The PDK used here is IHP SG13G2 with a modified .lib file: the timing, capacitance and power values were changed, while the .lef, .gds and wire RC files are unchanged. All results below are for the modified .lib, and differ from what the original PDK gives.

==> src/rtl/invaders_pkg.sv <==
// Shared constants, FSM encoding and small helpers for the enemy fire path.
package invaders_pkg;

  typedef enum logic [1:0] {
    StIdle,
    StCooldown,
    StSearch,
    StIssue
  } fire_state_t;

  localparam int unsigned NUM_COLS = 10;
  localparam int unsigned NUM_ROWS = 6;

  localparam logic [3:0] RUN_STATE = 4'd1;

  localparam logic [7:0] COOLDOWN_L0 = 8'd30;
  localparam logic [7:0] COOLDOWN_L1 = 8'd20;
  localparam logic [7:0] COOLDOWN_L2 = 8'd12;
  localparam logic [7:0] COOLDOWN_L3 = 8'd8;

  localparam logic [9:0] ROW0_Y           = 10'd64;
  localparam logic [9:0] ROW_PITCH        = 10'd32;
  localparam logic [9:0] MISSILE_X_CENTER = 10'd16;

  function automatic logic [7:0] cooldown_limit(input logic [1:0] level);
    logic [7:0] lim;
    unique case (level)
      2'd0:    lim = COOLDOWN_L0;
      2'd1:    lim = COOLDOWN_L1;
      2'd2:    lim = COOLDOWN_L2;
      default: lim = COOLDOWN_L3;
    endcase
    return lim;
  endfunction

  // Highest set bit is the lowest alive enemy in the column (row 5 is the bottom).
  function automatic logic [2:0] top_row(input logic [NUM_ROWS-1:0] col_status);
    logic [2:0] row;
    row = '0;
    for (int r = 0; r < int'(NUM_ROWS); r++) begin
      if (col_status[r]) row = 3'(r);
    end
    return row;
  endfunction

  function automatic logic [9:0] row_y(input logic [2:0] row);
    return ROW0_Y + ROW_PITCH * {7'd0, row};
  endfunction

endpackage

==> src/rtl/enemy_fire_scheduler_if.sv <==
// Shot request handshake between the fire scheduler and the missile slot movers.
interface enemy_fire_scheduler_if #(
  parameter int unsigned NSLOT = 3
);
  logic [NSLOT-1:0] slot_busy;
  logic             fire_ack;
  logic             fire_valid;
  logic [NSLOT-1:0] fire_slot;
  logic [9:0]       fire_x;
  logic [9:0]       fire_y;
  logic [2:0]       fire_speed;

  modport master (
    input  slot_busy,
    input  fire_ack,
    output fire_valid,
    output fire_slot,
    output fire_x,
    output fire_y,
    output fire_speed
  );

  modport slave (
    output slot_busy,
    output fire_ack,
    input  fire_valid,
    input  fire_slot,
    input  fire_x,
    input  fire_y,
    input  fire_speed
  );
endinterface

==> src/rtl/fire_lfsr8.sv <==
// 8-bit Galois LFSR (x^8 + x^6 + x^5 + x^4 + 1) with enable; reset loads the seed.
module fire_lfsr8 (
  input  logic       clk_i,
  input  logic       rst_ni,
  input  logic       en_i,
  input  logic [7:0] seed_i,
  output logic [7:0] lfsr_o
);
  localparam logic [7:0] TapMask = 8'hB8;

  logic [7:0] lfsr_q, lfsr_d;

  always_comb begin
    lfsr_d = lfsr_q;
    if (en_i) begin
      lfsr_d = {1'b0, lfsr_q[7:1]} ^ (lfsr_q[0] ? TapMask : 8'h00);
    end
  end

  always_ff @(posedge clk_i or negedge rst_ni) begin
    if (!rst_ni) lfsr_q <= seed_i;
    else         lfsr_q <= lfsr_d;
  end

  assign lfsr_o = lfsr_q;
endmodule

==> src/rtl/enemy_fire_scheduler.sv <==
// Frame-rate enemy shot scheduler: cooldown, column search, slot handshake.
// Optional ENEMY_FIRE_RANDOM_EN alternates the search start column with an LFSR pick.
module enemy_fire_scheduler
  import invaders_pkg::*;
#(
  parameter int unsigned NSLOT = 3
) (
  input  logic                               vsync_i,
  input  logic                               reset_ni,
  input  logic [3:0]                         state_i,
  input  logic [1:0]                         level_i,
  input  logic [9:0]                         player_x_i,
  input  logic [9:0]                         enemy_offset_i,
  input  logic [NUM_COLS-1:0][NUM_ROWS-1:0]  enemy_status_i,
  enemy_fire_scheduler_if.master             fire_if
);

  fire_state_t      fsm_q, fsm_d;
  logic [7:0]       cnt_q, cnt_d;
  logic [3:0]       cand_q, cand_d;
  logic [3:0]       scan_q, scan_d;
  logic             valid_q, valid_d;
  logic [NSLOT-1:0] slot_q, slot_d;
  logic [9:0]       x_q, x_d;
  logic [9:0]       y_q, y_d;
  logic [2:0]       speed_q, speed_d;

  logic [3:0]          player_col;
  logic [3:0]          start_col;
  logic [NSLOT-1:0]    free;
  logic [NSLOT-1:0]    free_oh;
  logic                any_free;
  logic [NUM_ROWS-1:0] col_status;
  logic                unused_px;

  assign unused_px  = ^player_x_i[5:0];
  assign player_col = (player_x_i[9:6] > 4'd9) ? 4'd9 : player_x_i[9:6];

`ifdef ENEMY_FIRE_RANDOM_EN
  logic [7:0] lfsr;
  logic [3:0] lfsr_col;
  logic       shot_odd_q, shot_odd_d;
  logic       unused_lfsr;

  fire_lfsr8 u_lfsr (
    .clk_i  (vsync_i),
    .rst_ni (reset_ni),
    .en_i   (1'b1),
    .seed_i (8'h5A),
    .lfsr_o (lfsr)
  );

  assign unused_lfsr = ^lfsr[7:4];
  assign lfsr_col    = (lfsr[3:0] >= 4'd10) ? lfsr[3:0] - 4'd10 : lfsr[3:0];
  assign start_col   = shot_odd_q ? lfsr_col : player_col;

  always_ff @(posedge vsync_i or negedge reset_ni) begin
    if (!reset_ni) shot_odd_q <= 1'b0;
    else           shot_odd_q <= shot_odd_d;
  end
`else
  assign start_col = player_col;
`endif

  // Lowest-index free slot as a one-hot mask.
  assign free       = ~fire_if.slot_busy;
  assign free_oh    = free & (~free + NSLOT'(1));
  assign any_free   = |free;
  assign col_status = enemy_status_i[cand_q];

  always_comb begin
    fsm_d   = fsm_q;
    cnt_d   = cnt_q;
    cand_d  = cand_q;
    scan_d  = scan_q;
    valid_d = valid_q;
    slot_d  = slot_q;
    x_d     = x_q;
    y_d     = y_q;
    speed_d = speed_q;
`ifdef ENEMY_FIRE_RANDOM_EN
    shot_odd_d = shot_odd_q;
`endif

    if (state_i != RUN_STATE) begin
      fsm_d   = StIdle;
      cnt_d   = '0;
      cand_d  = '0;
      scan_d  = '0;
      valid_d = 1'b0;
      slot_d  = '0;
      x_d     = '0;
      y_d     = '0;
      speed_d = 3'd1;
    end else begin
      unique case (fsm_q)
        StIdle: fsm_d = StCooldown;

        StCooldown: begin
          if (cnt_q >= cooldown_limit(level_i) - 8'd1) begin
            cnt_d  = '0;
            cand_d = start_col;
            scan_d = '0;
            fsm_d  = StSearch;
          end else begin
            cnt_d = cnt_q + 8'd1;
          end
        end

        StSearch: begin
          if (col_status == '0) begin
            if (scan_q == 4'd9) begin
              // Whole array is cleared: skip this shot.
              fsm_d = StCooldown;
              cnt_d = '0;
            end else begin
              scan_d = scan_q + 4'd1;
              cand_d = (cand_q == 4'd9) ? 4'd0 : cand_q + 4'd1;
            end
          end else if (any_free) begin
            fsm_d   = StIssue;
            valid_d = 1'b1;
            slot_d  = free_oh;
            x_d     = {cand_q, 6'b0} + enemy_offset_i + MISSILE_X_CENTER;
            y_d     = row_y(top_row(col_status));
            speed_d = {1'b0, level_i} + 3'd1;
`ifdef ENEMY_FIRE_RANDOM_EN
            shot_odd_d = ~shot_odd_q;
`endif
          end
        end

        StIssue: begin
          if (fire_if.fire_ack) begin
            valid_d = 1'b0;
            slot_d  = '0;
            cnt_d   = '0;
            fsm_d   = StCooldown;
          end else if (|(slot_q & fire_if.slot_busy) && any_free) begin
            slot_d = free_oh;
          end
        end

        default: fsm_d = StIdle;
      endcase
    end
  end

  always_ff @(posedge vsync_i or negedge reset_ni) begin
    if (!reset_ni) begin
      fsm_q   <= StIdle;
      cnt_q   <= '0;
      cand_q  <= '0;
      scan_q  <= '0;
      valid_q <= 1'b0;
      slot_q  <= '0;
      x_q     <= '0;
      y_q     <= '0;
      speed_q <= 3'd1;
    end else begin
      fsm_q   <= fsm_d;
      cnt_q   <= cnt_d;
      cand_q  <= cand_d;
      scan_q  <= scan_d;
      valid_q <= valid_d;
      slot_q  <= slot_d;
      x_q     <= x_d;
      y_q     <= y_d;
      speed_q <= speed_d;
    end
  end

  assign fire_if.fire_valid = valid_q;
  assign fire_if.fire_slot  = slot_q;
  assign fire_if.fire_x     = x_q;
  assign fire_if.fire_y     = y_q;
  assign fire_if.fire_speed = speed_q;

endmodule

==> src/flat_wrapper.sv <==
// flat-port wrapper written by rule: the top's interface ports become plain ports
module enemy_fire_scheduler_flat import invaders_pkg::*;
#(
  parameter int unsigned NSLOT = 3
)
  (vsync_i, reset_ni, state_i, level_i, player_x_i, enemy_offset_i, enemy_status_i, fire_if_slot_busy, fire_if_fire_ack, fire_if_fire_valid, fire_if_fire_slot, fire_if_fire_x, fire_if_fire_y, fire_if_fire_speed);
  enemy_fire_scheduler_if #(.NSLOT(NSLOT)) fire_if_i ();
  input  logic vsync_i;
  input  logic reset_ni;
  input  logic [3:0] state_i;
  input  logic [1:0] level_i;
  input  logic [9:0] player_x_i;
  input  logic [9:0] enemy_offset_i;
  input  logic [NUM_COLS-1:0][NUM_ROWS-1:0] enemy_status_i;
  input wire logic [$bits(fire_if_i.slot_busy)-1:0] fire_if_slot_busy;
  input wire logic [$bits(fire_if_i.fire_ack)-1:0] fire_if_fire_ack;
  output wire logic [$bits(fire_if_i.fire_valid)-1:0] fire_if_fire_valid;
  output wire logic [$bits(fire_if_i.fire_slot)-1:0] fire_if_fire_slot;
  output wire logic [$bits(fire_if_i.fire_x)-1:0] fire_if_fire_x;
  output wire logic [$bits(fire_if_i.fire_y)-1:0] fire_if_fire_y;
  output wire logic [$bits(fire_if_i.fire_speed)-1:0] fire_if_fire_speed;
  assign fire_if_i.slot_busy = fire_if_slot_busy;
  assign fire_if_i.fire_ack = fire_if_fire_ack;
  assign fire_if_fire_valid = fire_if_i.fire_valid;
  assign fire_if_fire_slot = fire_if_i.fire_slot;
  assign fire_if_fire_x = fire_if_i.fire_x;
  assign fire_if_fire_y = fire_if_i.fire_y;
  assign fire_if_fire_speed = fire_if_i.fire_speed;
  enemy_fire_scheduler #(.NSLOT(NSLOT)) u_core (.vsync_i(vsync_i), .reset_ni(reset_ni), .state_i(state_i), .level_i(level_i), .player_x_i(player_x_i), .enemy_offset_i(enemy_offset_i), .enemy_status_i(enemy_status_i), .fire_if(fire_if_i));
endmodule
==> config.mk <==
export PLATFORM = ihp-sg13g2
export DESIGN_NAME = enemy_fire_scheduler_flat
export DESIGN_NICKNAME = d
export VERILOG_FILES = /design/src/rtl/invaders_pkg.sv /design/src/rtl/enemy_fire_scheduler_if.sv /design/src/rtl/fire_lfsr8.sv /design/src/rtl/enemy_fire_scheduler.sv /design/src/flat_wrapper.sv
export SDC_FILE = /design/constraint.sdc
export NUM_CORES = 1
export LEC_CHECK = 0
export BUFFER_PORTS_ARGS = -buffer_cell sg13g2_buf_2
export CAP_MARGIN = 20
export CORE_MARGIN = 18
export CORE_UTILIZATION = 52
export DETAILED_ROUTE_END_ITERATION = 8
export GPL_TIMING_DRIVEN = 0
export LIB_FILES = /design/modified/sg13g2_stdcell_typ_1p20V_25C.lib
export PLACE_DENSITY = 0.83
export SLEW_MARGIN = 0
export SYNTH_ARGS = -nofsm -noshare
export SYNTH_HDL_FRONTEND = slang
export SYNTH_HIERARCHICAL = 1
export SYNTH_SLANG_ARGS = --single-unit
export TNS_END_PERCENT = 10
==> constraint.sdc <==
create_clock -name vsync_i -period 3.2 [get_ports vsync_i]
set_input_delay 0.16 -clock vsync_i [delete_from_list [all_inputs] [get_ports vsync_i]]
set_output_delay 0.16 -clock vsync_i [all_outputs]
set_load 0.02 [all_outputs]
==> ihp-sg13g2_excerpts/config.mk <==
# Excerpt of ihp-sg13g2/config.mk
# A value set with ?= is a default, which the design's own settings replace.
export DONT_USE_CELLS += \
sg13g2_lgcp_1 \
sg13g2_sighold \
sg13g2_slgcp_1 \
sg13g2_dfrbp_2
export IO_PLACER_V ?= Metal2
export IO_PLACER_H ?= Metal3
export MIN_ROUTING_LAYER    ?= Metal2
export MAX_ROUTING_LAYER    ?= Metal5
==> ihp-sg13g2_excerpts/tech.lef <==
# Excerpt of ihp-sg13g2/lef/sg13g2_tech.lef
LAYER Metal2
  TYPE ROUTING ;
  DIRECTION VERTICAL ;
  PITCH 0.48 ;
  WIDTH 0.20 ;
END Metal2
LAYER Metal3
  TYPE ROUTING ;
  DIRECTION HORIZONTAL ;
  PITCH 0.42 ;
  WIDTH 0.20 ;
END Metal3
LAYER Metal4
  TYPE ROUTING ;
  DIRECTION VERTICAL ;
  PITCH 0.48 ;
  WIDTH 0.20 ;
END Metal4
LAYER Metal5
  TYPE ROUTING ;
  DIRECTION HORIZONTAL ;
  PITCH 0.42 ;
  WIDTH 0.20 ;
END Metal5
# Excerpt of ihp-sg13g2/lef/sg13g2_stdcell.lef
SITE CoreSite
  CLASS CORE ;
  SIZE 0.48 BY 3.78 ;
END CoreSite
==> ihp-sg13g2_excerpts/setRC.tcl <==
# Excerpt of ihp-sg13g2/setRC.tcl
# kohm/um and pF/um, for estimates until the routed wires are extracted.
set_layer_rc -layer Metal2 -resistance 2.53519E-03 -capacitance 1.69121E-04
set_layer_rc -layer Metal3 -resistance 1.54329E-03 -capacitance 1.82832E-04
set_layer_rc -layer Metal4 -resistance 6.31424E-04 -capacitance 1.66454E-04
set_layer_rc -layer Metal5 -resistance 6.84051E-04 -capacitance 8.57431E-05
set_wire_rc -signal -resistance 2.07259E-03 -capacitance 1.73072E-04
set_wire_rc -clock -resistance 2.48603E-03 -capacitance 1.44812E-04
==> ihp-sg13g2_excerpts/modified/cells.lib <==
/* Modified .lib (not the original IHP SG13G2 values) */
/* Excerpt of the modified library that the flow read. It holds, for a selection of cell families,
   the type with the most total area after synthesis (run 1). Some cells of the worst setup path
   after synthesis (run 1) are included. Some of that path's arcs have their delay table, with only
   the index points near the path's slews and loads. Where several tables fit an arc's edges, the
   slowest sets its delay; tables that set no delay on this path are left out. The other tables are
   samples, cut to their first index points. Everything else is left out. */
/* /design/modified/sg13g2_stdcell_typ_1p20V_25C.lib (modified) */
library (sg13g2_stdcell_typ_1p20V_25C) {
  delay_model : table_lookup;
  capacitive_load_unit (1,pf);
  leakage_power_unit : "1pW";
  time_unit : "1ns";
  voltage_unit : "1V";
  nom_voltage : 1.2;
  power_lut_template (POWER_7x7ds1) {
    variable_1 : input_transition_time;
    variable_2 : total_output_net_capacitance;
  }
  lu_table_template (TIMING_DELAY_7x7ds1) {
    variable_1 : input_net_transition;
    variable_2 : total_output_net_capacitance;
  }
  power_lut_template (passive_POWER_7x1ds1) {
    variable_1 : input_transition_time;
  }
  cell (sg13g2_a21o_1) {
    area : 12.7008;
    cell_leakage_power : 98.1435;
    pin (X) {
      direction : "output";
      function : "((A1*A2)+B1)";
    }
    pin (A1) {
      direction : "input";
      capacitance : 0.00358721;
    }
    pin (A2) {
      direction : "input";
      capacitance : 0.00370569;
    }
    pin (B1) {
      direction : "input";
      capacitance : 0.00347375;
    }
  }
  cell (sg13g2_a21oi_1) {
    area : 9.072;
    pin (Y) {
      direction : "output";
      function : "!((A1*A2)+B1)";
      timing () {
        related_pin : "A2";
        timing_sense : negative_unate;
        timing_type : combinational;
        cell_fall (TIMING_DELAY_7x7ds1) {
          index_1 ("0.0966, 0.174");
          index_2 ("0.001, 0.0234, 0.039");
          values ( \
            "0.0870302, 0.2107, 0.288149", \
            "0.109747, 0.249508, 0.330074" \
          );
        }
      }
    }
    pin (A1) {
      direction : "input";
      capacitance : 0.00397837;
    }
    pin (A2) {
      direction : "input";
      capacitance : 0.00402533;
    }
    pin (B1) {
      direction : "input";
      capacitance : 0.00379934;
    }
  }
  cell (sg13g2_and2_1) {
    area : 9.072;
    cell_leakage_power : 90.8226;
    pin (X) {
      direction : "output";
      function : "(A*B)";
    }
    pin (A) {
      direction : "input";
      capacitance : 0.00279682;
    }
    pin (B) {
      direction : "input";
      capacitance : 0.00278973;
    }
  }
  cell (sg13g2_and3_1) {
    area : 12.7008;
    pin (X) {
      direction : "output";
      function : "(A*B*C)";
      timing () {
        related_pin : "C";
        timing_sense : positive_unate;
        timing_type : combinational;
        cell_rise (TIMING_DELAY_7x7ds1) {
          index_1 ("0.0966, 0.174, 0.3294");
          index_2 ("0.001, 0.0234");
          values ( \
            "0.11616, 0.18305", \
            "0.134446, 0.202618", \
            "0.162342, 0.233145" \
          );
        }
      }
    }
    pin (A) {
      direction : "input";
      capacitance : 0.00278929;
    }
    pin (B) {
      direction : "input";
      capacitance : 0.00276585;
    }
    pin (C) {
      direction : "input";
      capacitance : 0.00277473;
    }
  }
  cell (sg13g2_buf_1) {
    area : 7.2576;
    cell_leakage_power : 76.1187;
    pin (X) {
      direction : "output";
      function : "A";
    }
    pin (A) {
      direction : "input";
      capacitance : 0.00226339;
    }
  }
  cell (sg13g2_buf_2) {
    area : 9.072;
    pin (X) {
      direction : "output";
      function : "A";
      timing () {
        related_pin : "A";
        timing_sense : positive_unate;
        timing_type : combinational;
        cell_rise (TIMING_DELAY_7x7ds1) {
          index_1 ("0.0186, 0.0966, 0.174");
          index_2 ("0.001, 0.0468");
          values ( \
            "0.0846631, 0.190565", \
            "0.141198, 0.248732", \
            "0.177777, 0.287548" \
          );
        }
      }
    }
    pin (A) {
      direction : "input";
      capacitance : 0.00261926;
    }
  }
  cell (sg13g2_dfrbpq_1) {
    area : 48.9888;
    cell_leakage_power : 551.357;
    pin (Q) {
      direction : "output";
      function : "IQ";
      timing () {
        related_pin : "CLK";
        timing_sense : non_unate;
        timing_type : rising_edge;
        cell_rise (TIMING_DELAY_7x7ds1) {
          index_1 ("0.0186, 0.0966");
          index_2 ("0.001, 0.0234, 0.039");
          values ( \
            "0.218837, 0.310178, 0.370821", \
            "0.271436, 0.363583, 0.424388" \
          );
        }
      }
    }
    pin (CLK) {
      direction : "input";
      capacitance : 0.0025758;
      internal_power () {
        rise_power (passive_POWER_7x1ds1) {
          index_1 ("0.0186, 0.0966");
          values ( \
            "0.0111573, 0.0107671" \
          );
        }
      }
    }
    pin (D) {
      direction : "input";
      capacitance : 0.00132025;
    }
    pin (RESET_B) {
      direction : "input";
      capacitance : 0.00473059;
    }
    ff (IQ,IQN) {
      clear : "RESET_B'";
      clocked_on : "CLK";
      next_state : "D";
    }
  }
  cell (sg13g2_inv_1) {
    area : 5.4432;
    cell_leakage_power : 65.5233;
    pin (Y) {
      direction : "output";
      function : "!(A)";
      timing () {
        related_pin : "A";
        timing_sense : negative_unate;
        timing_type : combinational;
        cell_rise (TIMING_DELAY_7x7ds1) {
          index_1 ("0.0186, 0.0966");
          index_2 ("0.001, 0.0234, 0.039");
          values ( \
            "0.0215929, 0.0891417, 0.134544", \
            "0.0418251, 0.133748, 0.180959" \
          );
        }
      }
    }
    pin (A) {
      direction : "input";
      capacitance : 0.00324022;
    }
  }
  cell (sg13g2_mux2_1) {
    area : 18.144;
    cell_leakage_power : 241.412;
    pin (X) {
      direction : "output";
      function : "(!S*A0)+(S*A1)";
      timing () {
        related_pin : "S";
        timing_sense : negative_unate;
        timing_type : combinational;
        when : "(A0 * !A1)";
        cell_fall (TIMING_DELAY_7x7ds1) {
          index_1 ("0.0966, 0.174");
          index_2 ("0.001, 0.0234");
          values ( \
            "0.163392, 0.226097", \
            "0.183603, 0.246195" \
          );
        }
      }
      internal_power () {
        related_pin : "S";
        rise_power (POWER_7x7ds1) {
          index_1 ("0.0186, 0.0966, 0.174");
          index_2 ("0.001, 0.0234, 0.039");
          values ( \
            "0.0118906, 0.0123892, 0.0124252", \
            "0.0117709, 0.0122442, 0.0123207", \
            "0.01173, 0.0121106, 0.0121913" \
          );
        }
      }
    }
    pin (A0) {
      direction : "input";
      capacitance : 0.00283616;
    }
    pin (A1) {
      direction : "input";
      capacitance : 0.0029423;
    }
    pin (S) {
      direction : "input";
      capacitance : 0.00515132;
    }
  }
  cell (sg13g2_nand2_1) {
    area : 7.2576;
    pin (Y) {
      direction : "output";
      function : "!(A*B)";
      timing () {
        related_pin : "B";
        timing_sense : negative_unate;
        timing_type : combinational;
        cell_fall (TIMING_DELAY_7x7ds1) {
          index_1 ("0.0186, 0.0966");
          index_2 ("0.001, 0.0234");
          values ( \
            "0.044878, 0.164064", \
            "0.0764088, 0.211277" \
          );
        }
      }
    }
    pin (A) {
      direction : "input";
      capacitance : 0.0026262;
    }
    pin (B) {
      direction : "input";
      capacitance : 0.00271009;
    }
  }
  cell (sg13g2_nand3_1) {
    area : 9.072;
    cell_leakage_power : 86.313;
    pin (Y) {
      direction : "output";
      function : "!(A*B*C)";
    }
    pin (A) {
      direction : "input";
      capacitance : 0.00262059;
    }
    pin (B) {
      direction : "input";
      capacitance : 0.00273864;
    }
    pin (C) {
      direction : "input";
      capacitance : 0.00271104;
    }
  }
  cell (sg13g2_nor2_1) {
    area : 7.2576;
    pin (Y) {
      direction : "output";
      function : "!(A+B)";
      timing () {
        related_pin : "B";
        timing_sense : negative_unate;
        timing_type : combinational;
        cell_rise (TIMING_DELAY_7x7ds1) {
          index_1 ("0.0186, 0.0966");
          index_2 ("0.001, 0.0234");
          values ( \
            "0.0506845, 0.240074", \
            "0.0833952, 0.290559" \
          );
        }
      }
    }
    pin (A) {
      direction : "input";
      capacitance : 0.00410492;
    }
    pin (B) {
      direction : "input";
      capacitance : 0.00394073;
    }
  }
  cell (sg13g2_nor3_1) {
    area : 9.072;
    cell_leakage_power : 107.445;
    pin (Y) {
      direction : "output";
      function : "!(A+B+C)";
      internal_power () {
        related_pin : "C";
        rise_power (POWER_7x7ds1) {
          index_1 ("0.0186, 0.0966");
          index_2 ("0.001, 0.0234, 0.039");
          values ( \
            "0.00263731, 0.00292742, 0.0029217", \
            "0.00251746, 0.00273695, 0.00275034" \
          );
        }
      }
    }
    pin (A) {
      direction : "input";
      capacitance : 0.00406482;
    }
    pin (B) {
      direction : "input";
      capacitance : 0.00408005;
    }
    pin (C) {
      direction : "input";
      capacitance : 0.00391333;
    }
  }
  cell (sg13g2_o21ai_1) {
    area : 9.072;
    cell_leakage_power : 148.169;
    pin (Y) {
      direction : "output";
      function : "!((A1+A2)*B1)";
      timing () {
        related_pin : "A1";
        timing_sense : negative_unate;
        timing_type : combinational;
        cell_rise (TIMING_DELAY_7x7ds1) {
          index_1 ("0.0186, 0.0966, 0.174");
          index_2 ("0.001, 0.0234");
          values ( \
            "0.0775361, 0.259407", \
            "0.110604, 0.296997", \
            "0.132105, 0.329167" \
          );
        }
      }
    }
    pin (A1) {
      direction : "input";
      capacitance : 0.00414701;
    }
    pin (A2) {
      direction : "input";
      capacitance : 0.00410894;
    }
    pin (B1) {
      direction : "input";
      capacitance : 0.00394784;
    }
  }
  cell (sg13g2_or2_1) {
    area : 9.072;
    cell_leakage_power : 105.703;
    pin (X) {
      direction : "output";
      function : "(A+B)";
    }
    pin (A) {
      direction : "input";
      capacitance : 0.00266625;
    }
    pin (B) {
      direction : "input";
      capacitance : 0.00248089;
    }
  }
  cell (sg13g2_or3_1) {
    area : 12.7008;
    pin (X) {
      direction : "output";
      function : "(A+B+C)";
      timing () {
        related_pin : "B";
        timing_sense : positive_unate;
        timing_type : combinational;
        cell_fall (TIMING_DELAY_7x7ds1) {
          index_1 ("0.0186, 0.0966, 0.174, 0.3294");
          index_2 ("0.001, 0.0234");
          values ( \
            "0.117858, 0.186846", \
            "0.14377, 0.213005", \
            "0.162995, 0.233686", \
            "0.192414, 0.266165" \
          );
        }
      }
    }
    pin (A) {
      direction : "input";
      capacitance : 0.00280177;
    }
    pin (B) {
      direction : "input";
      capacitance : 0.00272984;
    }
    pin (C) {
      direction : "input";
      capacitance : 0.00259533;
    }
  }
  cell (sg13g2_tielo) {
    area : 7.2576;
    cell_leakage_power : 48.0138;
    pin (L_LO) {
      direction : "output";
      function : "0";
    }
  }
  cell (sg13g2_xnor2_1) {
    area : 14.5152;
    cell_leakage_power : 138.285;
    pin (Y) {
      direction : "output";
      function : "!(A^B)";
      timing () {
        related_pin : "A";
        timing_sense : non_unate;
        timing_type : combinational;
        cell_rise (TIMING_DELAY_7x7ds1) {
          index_1 ("0.0186, 0.0966");
          index_2 ("0.001, 0.0234, 0.039");
          values ( \
            "0.0478686, 0.164045, 0.243185", \
            "0.0721053, 0.192353, 0.271814" \
          );
        }
      }
    }
    pin (A) {
      direction : "input";
      capacitance : 0.00624019;
    }
    pin (B) {
      direction : "input";
      capacitance : 0.00564802;
    }
  }
}
The following results are with the modified .lib, not the original.
* The excerpt's cells in the synthesized netlist (run 1) *
instances and area
  cell              count  total area (um^2)
  dfrbpq_1          35     1714.6
  mux2_1            21     381.0
  nor3_1            29     263.1
  a21o_1            19     241.3
  o21ai_1           26     235.9
  nor2_1            28     203.2
  nand3_1           18     163.3
  and2_1            16     145.2
  nand2_1           20     145.2
  xnor2_1           8      116.1
  inv_1             19     103.4
  buf_1             14     101.6
  a21oi_1           11     99.8
  buf_2             6      54.4
  and3_1            4      50.8
  or2_1             3      27.2
  or3_1             2      25.4
  tielo             1      7.3
  other types (17)  64     1019.3
  total             344    5098.1

* Slew, load and delay along the worst setup path after synthesis (run 1) *
Ideal clock, no wire load.

launch
  path kind = reg2reg
  launch clock arrival = 0.0000 ns

arcs
  cell      timing arc  edges         slew at the input (ns)  fanout  load (pF)  cell delay (ns)
  dfrbpq_1  CLK to Q    rise to rise  0.0000                  1       0.0087     0.2377
  buf_8     A to X      rise to rise  0.0654                  4       0.0412     0.1427
  buf_4     A to X      rise to rise  0.0540                  10      0.0688     0.2197
  buf_2     A to X      rise to rise  0.1268                  10      0.0399     0.2476
  mux2_1    S to X      rise to fall  0.1391                  1       0.0026     0.1790
  nand3_1   C to Y      fall to rise  0.0320                  1       0.0028     0.0538
  nand2_1   B to Y      rise to fall  0.0588                  2       0.0075     0.0983
  nor2_1    B to Y      fall to rise  0.0821                  3       0.0097     0.1567
  and3_1    C to X      rise to rise  0.1522                  1       0.0027     0.1343
  buf_2     A to X      rise to rise  0.0355                  8       0.0304     0.1651
  buf_2     A to X      rise to rise  0.1094                  10      0.0399     0.2388
  a21oi_1   A2 to Y     rise to fall  0.1385                  1       0.0027     0.1093
  or3_1     B to X      fall to fall  0.1196                  1       0.0013     0.1505

end of the path
  arrival = 2.1334 ns
  required time = 3.0312 ns
  path slack = 0.8979 ns

The following results are with the modified .lib, not the original.
==> reports/qor.yml, run 1 <==
status: "completed"
crit_family: "simple AND/OR/NAND/NOR gates"
worstSetupStartpointType: "flip-flop"
switching_power_mw: 0.1647
initial_utilization: 0.5483
grt_use_total: 0.09931
finalWirelength_um: 13210
dieHeight_um: 135.0
first_pass_iters: 4
drt_iter0_drc: 215
wl_metal4_um: 565
ys_top_cells_by_count: "dfrbpq_1, nor3_1, nor2_1"
power_switching_share: 0.1738
yosysSeqAreaShare: 0.3363
wire_per_inst_um: 26.69
fmax_mhz: 326.9
path_clk_slew_ns: 0.06
worstPathCellList: "buf_8 > buf_16 > buf_2 > mux2_1 > o21ai_1 > nor3_1 > nor4_2 > nand3_1 > buf_4 > buf_1 > o21ai_1 > nand3_1"
setup_viol: 0
synth_top_area_frac: 0.3363
seqPwrFrac: 0.630
final_max_slew_viol_count: 0
drv_cap: 0
coreArea_um2: 9299
relSlewSlack: 0.7460
final_util: 0.6985
grt-ovfl-total: 0
grt_pass1_wl_um: 20370
nWellTaps: 0
cts_tree: "built"
synth_ff_type: "dfrbpq_1"
highest_layer: "Metal5"
combPwrFrac: 0.137
wl_metal2_um: 7161
holdCritPathClass: "in -> reg"
period_share: 0.9559
cts_sinks: 35
vdd_drop_max_uv: 2124
min_from: "enemy_offset_i[2]"
fillers: 476
clockPowerShare: 0.234
cts.path.max_buffers: 2
synthesis.area_um2: 5098
dr_total_vias: 3042
grt_pass1_vias: 3043
final_cells: 495
yosys_warnings: 4
crit_type: "reg -> reg"
critPathMaxStageDelay_ns: 0.47
io-pin-count: 119
viasPerCell: 6.145
tns_ns: 0
die_area_um2: 18230
place_inst: 475
die_w_um: 135.0
hpwl_um: 10970
cts_hold_buf: 0
fin_crit_ns: 3.059
layout-drive-gt1-share: 0.2929
ys_types: 35
netlist_instances: 344
finalNetCount: 584
synth_area_per_cell_um2: 14.82
ant_nets: 0
finalHoldViolCount: 0
static-leakage-power_nw: 178.6
place.gp.congestion: 0.5420
drv_fanout: 0
hold_slack_ns: 0.1228
fin_skew_ns: 0.006697
rr_startpoint: "u_core/cand_q[0]"
insertion_delay_ns: 0.35
yosysTopAreaCell: "dfrbpq_1"
power.density_nw_per_um2: 145.9
synth_most_common_cell: "dfrbpq_1"
timing.critical_path.to_type: "flip-flop"
syn2layout_area_growth_pct: 27.40
grt_max_degree: 9
diodes: 0
worstPathMaxFanout: 8
setup.worst_path.start: "u_core/cand_q[0]"
rows: 25
p_total_mw: 0.9477
cts-root-buf: "buf_4"
drc: 0
synth-seq-cells: 35
synth_area_leaders: "dfrbpq_1, mux2_1, mux4_1"
htreeDepth: 3
cts_inserted_buffers: 9
crit_required_ns: 3.36
io_buffers: 105
critPathBufInv: 5
internal_power_mw: 0.7828
arrival_ns: 3.22
antenna_found_initial: 0
tightest_slew_ns: 0.6368
slowest_stage: "nor4_2"
wl_metal3_um: 5407
tightest hold or removal path, cell delays in order:
cell	delay, ns
buf_2	0.08
inv_1	0.04
nor3_1	0.06
a21o_1	0.09
power groups by stage:
stage / logic, mW / registers [mW] / clock network [mW]
global route: 0.140 / 0.595 / 0.247
CTS: 0.125 / 0.596 / 0.227
detailed placement: 0.124 / 0.608 / 0
global placement: 0.116 / 0.608 / 0
finish: 0.129 / 0.597 / 0.222
floorplan: 0.0666 / 0.608 / 0
state kept, by name, summed over array words and instances (netlist names):
register	cells
u_core/cand_q	4
u_core/cnt_q	5
u_core/fire_if.fire_slot	3
u_core/fire_if.fire_speed	3
u_core/fire_if.fire_valid	1
u_core/fire_if.fire_x	10
u_core/fire_if.fire_y	3
u_core/fsm_q	2
u_core/scan_q	4
path summary, 6_finish.rpt:
kind,endpoint,slack (ns),depth (start not counted)
min in group asynchronous,u_core/scan_q[2],0.38,2
max reg2reg,u_core/cnt_q[4],0.14,12
min,u_core/fire_if.fire_x[2],0.12,4
max,u_core/cnt_q[4],0.14,12
min reg2reg,u_core/fire_if.fire_x[0],0.43,1
max in group asynchronous,u_core/fire_if.fire_x[8],2.10,4
final cells by class:
cell class | count | area, um2 | share of cell area
Buffer | 26 | 292.1 | 0.04497
Clock buffer | 14 | 176.0 | 0.02710
Inverter | 19 | 103.4 | 0.01592
Multi-Input combinational cell | 263 | 2988 | 0.4601
Sequential cell | 35 | 1715 | 0.2640
Tie cell | 7 | 50.80 | 0.007821
Timing Repair Buffer | 131 | 1170 | 0.1802
placed cells by master, fill, tap and decap left out, types with 3 or more instances in the layout:
master    count
a21o_1       19
a21oi_1      11
a221oi_1      4
a22oi_1      10
and2_1       16
and3_1        4
buf_1        33
buf_2       120
buf_4        15
dfrbpq_1     35
inv_1        19
mux2_1       21
mux4_1        8
nand2_1      19
nand2b_1      8
nand3_1      18
nand4_1       4
nor2_1       27
nor2b_1       9
nor3_1       29
nor4_1        5
o21ai_1      26
or2_1         3
tielo         7
xnor2_1       8
cells by family after synthesis:
group / after synthesis / synth area share
other: 1 / 0.001424
buffers and inverters: 45 / 0.07759
DFF: 35 / 0.3363
AOI/OAI and AO/OA: 71 / 0.1487
xor gates and xnor gates: 9 / 0.02562
muxes: 29 / 0.1345
and+or+nand+nor: 154 / 0.2758
per-stage QoR:
| step | instance area, um2 | worst slack (ns) |
|---|---|---|
| after floorplan | 5142 | 0.8979 |
| after global placement | 6095 | 0.5185 |
| after detailed placement | 6240 | -0.5175 |
| after CTS | 6445 | 0.009025 |
| after global routing | 6496 | -0.01642 |
| final | 6496 | 0.1411 |
layer usage:
metal / up-vias / GRT usage
Metal5: - / 0
Metal4: 6 / 0
Metal3: 97 / 0.1416
Metal2: 1397 / 0.2713
Metal1: 1542 / -
what timing repair did:
action / in CTS / in global routing
setup endpoints to repair: 32 / 24
cloned: 0 / 0
pin swaps: 0 / 2
gates resized for setup: 6 / 6
setup buffers: 2 / 4
Note: power is estimated with default switching activity, not from simulation.
==> run 2, diff against run 1 <==
--- a/config.mk
+++ b/config.mk
@@ -8,11 +8,10 @@
 export BUFFER_PORTS_ARGS = -buffer_cell sg13g2_buf_2
 export CAP_MARGIN = 20
 export CORE_MARGIN = 18
-export CORE_UTILIZATION = 52
+export CORE_UTILIZATION = 30
 export DETAILED_ROUTE_END_ITERATION = 8
 export GPL_TIMING_DRIVEN = 0
 export LIB_FILES = /design/modified/sg13g2_stdcell_typ_1p20V_25C.lib
-export PLACE_DENSITY = 0.83
 export SLEW_MARGIN = 0
 export SYNTH_ARGS = -nofsm -noshare
 export SYNTH_HDL_FRONTEND = slang
The following results are with the modified .lib, not the original.
==> reports/qor.yml, run 2 (synthesized netlist as in run 1, its figures left out) <==
grt-ovfl-total: 0
grt_pass1_vias: 3012
grt_max_degree: 9
rows: 34
seq_area_um2: 1715
cts_sinks: 35
die_w_um: 166.4
drv_cap: 0
power.density_nw_per_um2: 146.5
fillers: 1087
finalWirelength_um: 13700
drc: 0
multi_input_area_um2: 2992
final_max_slew_viol_count: 0
mostFrequentLayoutCell: "buf_2"
nWellTaps: 0
crit_required_ns: 3.37
critPathBufInv: 6
drt_iter0_drc: 249
cts.path.max_buffers: 2
worstSetupStartpointType: "flip-flop"
ant_nets: 0
dieHeight_um: 166.4
cts-root-buf: "buf_4"
crit_path_frequent_cell: "buf_4"
io-pin-count: 119
finalNetCount: 586
worstPathMaxFanout: 8
vdd_drop_max_uv: 3026
slowest_stage: "dfrbpq_1"
layout_common_cells: "buf_2, buf_1, dfrbpq_1"
relSlewSlack: 0.7338
antenna_found_initial: 0
hpwl_um: 11300
first_pass_iters: 5
arrival_ns: 3.16
fmax_mhz: 334.0
grt_pass1_wl_um: 20880
wire_per_inst_um: 27.57
hold_slack_ns: 0.1154
dr_total_vias: 3037
crit_family: "buffers and inverters"
cts_inserted_buffers: 9
crit_type: "reg -> reg"
viasPerCell: 6.111
period_share: 0.9357
holdCritPathClass: "in -> reg"
grt_use_total: 0.06636
finalHoldViolCount: 0
path_clk_slew_ns: 0.07
insertion_delay_ns: 0.36
fin_skew_ns: 0.009943
layout-drive-gt1-share: 0.2938
static-leakage-power_nw: 557.1
die_area_um2: 27680
p_total_mw: 0.9558
layout_setup_ws_ns: 0.2057
coreArea_um2: 16720
critPathMaxStageDelay_ns: 0.30
drv_fanout: 0
largest_register_ffs: 10
fin_crit_ns: 2.994
timing.critical_path.to_type: "flip-flop"
initial_utilization: 0.3050
dp_slack_ns: -0.5220
tns_ns: 0
diodes: 0
syn2layout_area_growth_pct: 27.94
setup_viol: 0
worstPathCellList: "buf_4 > buf_2 > buf_8 > buf_4 > mux4_1 > a22oi_1 > nand2_2 > nor2_2 > nand3_1 > buf_4 > buf_2 > o21ai_1 > nand4_1"
io_buffers: 105
status: "completed"
place.gp.congestion: 0.5069
cts_tree: "built"
htreeDepth: 3
tightest_slew_ns: 0.6674
run 2: cell count changes in the layout (fill, tap and decap cells not counted):
cell / delta
buf_1: +2
buf_4: -1
buf_8: +1
nand2_1: -1
nand2_2: +1
run 2: path summary, 6_finish.rpt:
kind                            cells past startpoint                           to  slack (ns)                      from
worst max-delay path                               13              u_core/cnt_q[2]        0.21          u_core/cand_q[1]
worst max register to register                     13              u_core/cnt_q[2]        0.21          u_core/cand_q[1]
min in group asynchronous                           2  u_core/fire_if.fire_slot[1]        0.26                  reset_ni
worst min-delay path                                4     u_core/fire_if.fire_x[0]        0.12         enemy_offset_i[0]
worst min register to register                      1     u_core/fire_if.fire_x[0]        0.43  u_core/fire_if.fire_x[0]
max in group asynchronous                           4    u_core/fire_if.fire_valid        2.05                  reset_ni
run 2: through the flow:
stage                     cell area (um2)  std cells  utilization
final                                6523        497       0.3902
after global routing                 6523        497       0.3902
after CTS                            6468        494       0.3869
after detailed placement             6240        475       0.3732
after global placement               6095        455       0.3646
after floorplan                      5142        350            -
run 2: worst min-delay path, cell delays in order:
cell    delay [ns]
buf_2         0.09
inv_1         0.04
nor3_1        0.06
a21o_1        0.09
run 2: layer usage:
layer / up-vias / track usage / wire [um] / share of wire
Metal5: - / 0 / 23 / 0.0017
Metal4: 2 / 0.002947 / 747 / 0.055
Metal3: 122 / 0.08944 / 5264 / 0.38
Metal2: 1362 / 0.1855 / 7668 / 0.56
Metal1: 1551 / - / - / -
run 2: area by class of cell:
cell class	count	share of cell area
clock buffer	14	0.02698
inverter	19	0.01586
multi-input combinational	263	0.4587
sequential	35	0.2629
timing repair buffer	133	0.1808
tie	7	0.007789
buffer	26	0.04701
run 2: report_power, final:
group | internal [mW] | total [mW] | switching [mW]
Clock | 0.121 | 0.229 | 0.107
Sequential | 0.596 | 0.596 | 0.000592
Combinational | 0.0659 | 0.131 | 0.0647
run 2: repair_timing:
| action | in CTS | in global routing |
|---|---|---|
| hold buffers | 0 | 0 |
| setup buffers | 5 | 3 |
| pin swaps | 2 | 2 |
| endpoints found under the setup margin | 31 | 25 |
| resized for setup | 7 | 6 |
| hold endpoints to repair | 0 | 0 |
==> run 3, diff against run 2 <==
--- a/config.mk
+++ b/config.mk
@@ -5,6 +5,7 @@
 export SDC_FILE = /design/constraint.sdc
 export NUM_CORES = 1
 export LEC_CHECK = 0
+export ABC_AREA = 1
 export BUFFER_PORTS_ARGS = -buffer_cell sg13g2_buf_2
 export CAP_MARGIN = 20
 export CORE_MARGIN = 18
The following results are with the modified .lib, not the original.
==> reports/qor.yml, run 3 <==
grt-ovfl-total: 0
mostFrequentLayoutCell: "buf_2"
synth_area_leaders: "dfrbpq_1, nand3_1, nand2_1"
vdd_drop_max_uv: 2190
place_inst: 540
static-leakage-power_nw: 567.1
viasPerCell: 5.600
power.density_nw_per_um2: 141.2
min_from: "enemy_offset_i[2]"
timing.critical_path.to_type: "flip-flop"
dpl_cell_area_um2: 6419
layout-drive-gt1-share: 0.2867
initial_utilization: 0.3111
holdPathEnd: "u_core/fire_if.fire_x[2]"
nWellTaps: 0
r2r_slack_ns: 0.28
path_clk_slew_ns: 0.06
drv_cap: 0
fmax_mhz: 342.4
relSlewSlack: 0.8409
antenna_found_initial: 0
grt_use_total: 0.06374
cts_hold_buf: 0
r2r_end: "u_core/fire_if.fire_speed[2]"
cts_tree: "built"
yosys_warnings: 4
netlist_instances: 409
largest_register_ffs: 10
setup_viol: 0
tns_ns: 0
finalWirelength_um: 13300
cts_sinks: 35
drt_iter0_drc: 170
worstPathMaxFanout: 8
syn2layout_area_growth_pct: 25.71
yosysSeqAreaShare: 0.3249
fin_skew_ns: 0.006923
die_area_um2: 28440
final_max_slew_viol_count: 0
fillers: 1115
holdCritPathClass: "in -> reg"
hpwl_um: 11220
insertion_delay_ns: 0.36
grt_max_degree: 9
synth_area_per_cell_um2: 12.90
dieHeight_um: 168.6
crit_required_ns: 3.39
diodes: 0
rows: 34
io_buffers: 105
place.gp.congestion: 0.5144
synth_top_area_frac: 0.3249
cts_inserted_buffers: 9
worstSetupStartpointType: "flip-flop"
drv_fanout: 0
ys_top_cells_by_count: "nand2_1, nand3_1, o21ai_1"
wire_per_inst_um: 23.83
crit_path_frequent_cell: "nand3_1"
rr_worst_depth: 17
synth_most_common_cell: "nand2_1"
critPathMaxStageDelay_ns: 0.32
cts-root-buf: "buf_4"
finalHoldViolCount: 0
synth-seq-cells: 35
fin_area_um2: 6635
tightest_slew_ns: 0.3990
rr_startpoint: "u_core/cand_q[0]"
dr_total_vias: 3125
coreArea_um2: 16960
status: "completed"
final_cells: 558
finalNetCount: 647
drc: 0
min_path_cells: 3
crit_type: "reg -> reg"
fin_crit_ns: 2.921
die_w_um: 168.6
worstPathCellList: "buf_16 > buf_8 > buf_1 > nand3_1 > and3_1 > nand2_1 > nand3_1 > and2_1 > and2_1 > nand3_1 > buf_4 > nand2_2 > o21ai_1 > buf_8 > buf_16 > buf_2 > o21ai_1"
io-pin-count: 119
first_pass_iters: 4
rsz0062_at_grt: "false"
synth_ff_type: "dfrbpq_1"
ys_types: 34
arrival_ns: 3.11
htreeDepth: 3
period_share: 0.9127
slowest_stage: "dfrbpq_1"
ant_nets: 0
synthesis.area_um2: 5278
cts.path.max_buffers: 2
grt_pass1_vias: 3177
yosysTopAreaCell: "dfrbpq_1"
grt_pass1_wl_um: 20650
layout_common_cells: "buf_2, nand2_1, nand3_1"
[run 3: routing by layer]
layer / global-route usage / part of all wire / wire length (um) / vias to the layer above
Metal1: - / - / - / 1642
Metal2: 0.1645 / 0.55 / 7310 / 1400
Metal3: 0.09827 / 0.42 / 5617 / 83
Metal4: 0 / 0.028 / 371 / 0
Metal5: 0 / 0 / 0 / -
[run 3: cells by family (layout without fill, tap and decap cells)]
logic type / Yosys count / in the layout / synth area share
other cells: 1 / 7 / 0.001375
flops: 35 / 35 / 0.3249
simple gates: 228 / 228 / 0.3847
compound gates: 62 / 62 / 0.1076
buf+inv: 71 / 214 / 0.1485
xor+xnor: 12 / 12 / 0.03300
[run 3: worst max-delay path by stage]
stage	startpoint	to	slack, ns	cells past startpoint
after floorplan	u_core/cand_q[0]	u_core/fire_if.fire_y[5]	1.26	14
after detailed placement	u_core/cand_q[0]	u_core/fire_if.fire_speed[2]	0.21	15
after CTS	u_core/cand_q[0]	u_core/fire_if.fire_speed[2]	0.16	15
after global routing	u_core/cand_q[0]	u_core/fire_if.fire_y[6]	0.03	17
after global placement	u_core/cand_q[0]	u_core/fire_if.fire_x[5]	0.88	15
final	u_core/cand_q[0]	u_core/fire_if.fire_speed[2]	0.28	17
[run 3: worst max-delay path: cells and delay by family (launching register included)]
kind	cells	cell delay, ns
AOI/OAI and AO/OA	2	0.28
buffers and inverters	7	1.23
DFF	1	0.32
and+or+nand+nor	8	0.89
[run 3: what timing repair did]
action,CTS,global route
endpoints found under the hold margin,0,0
gates resized for setup,0,2
setup endpoints to repair,0,14
setup buffers,0,4
[run 3: metrics by stage]
stage	power, mW	util	hold WS, ns	worst slack [ns]
2_1_floorplan	0.6690	-	0.2951	1.262
3_3_place_gp	0.7179	0.3698	0.3897	0.8758
3_5_place_dp	0.7226	0.3784	0.3898	0.2102
4_1_cts	0.9444	0.3888	0.007692	0.1621
5_1_grt	0.9732	0.3911	0.005987	0.02839
6_report	0.9370	0.3911	0.02889	0.2794
[run 3: power by group]
group	total, mW	internal (mW)	switching (mW)
Combinational	0.116	0.0600	0.0562
Clock	0.224	0.121	0.102
Sequential	0.597	0.595	0.00144
Total	0.937	0.776	0.160
[run 3: area by class of cell]
type	instances	area (um2)	area share
buffer	26	511.7	0.07711
clock buffer	14	176.0	0.02652
inverter	45	272.2	0.04102
multi-input combinational	302	2772	0.4178
sequential	35	1715	0.2584
tie	7	50.80	0.007657
timing repair buffer	129	1138	0.1715
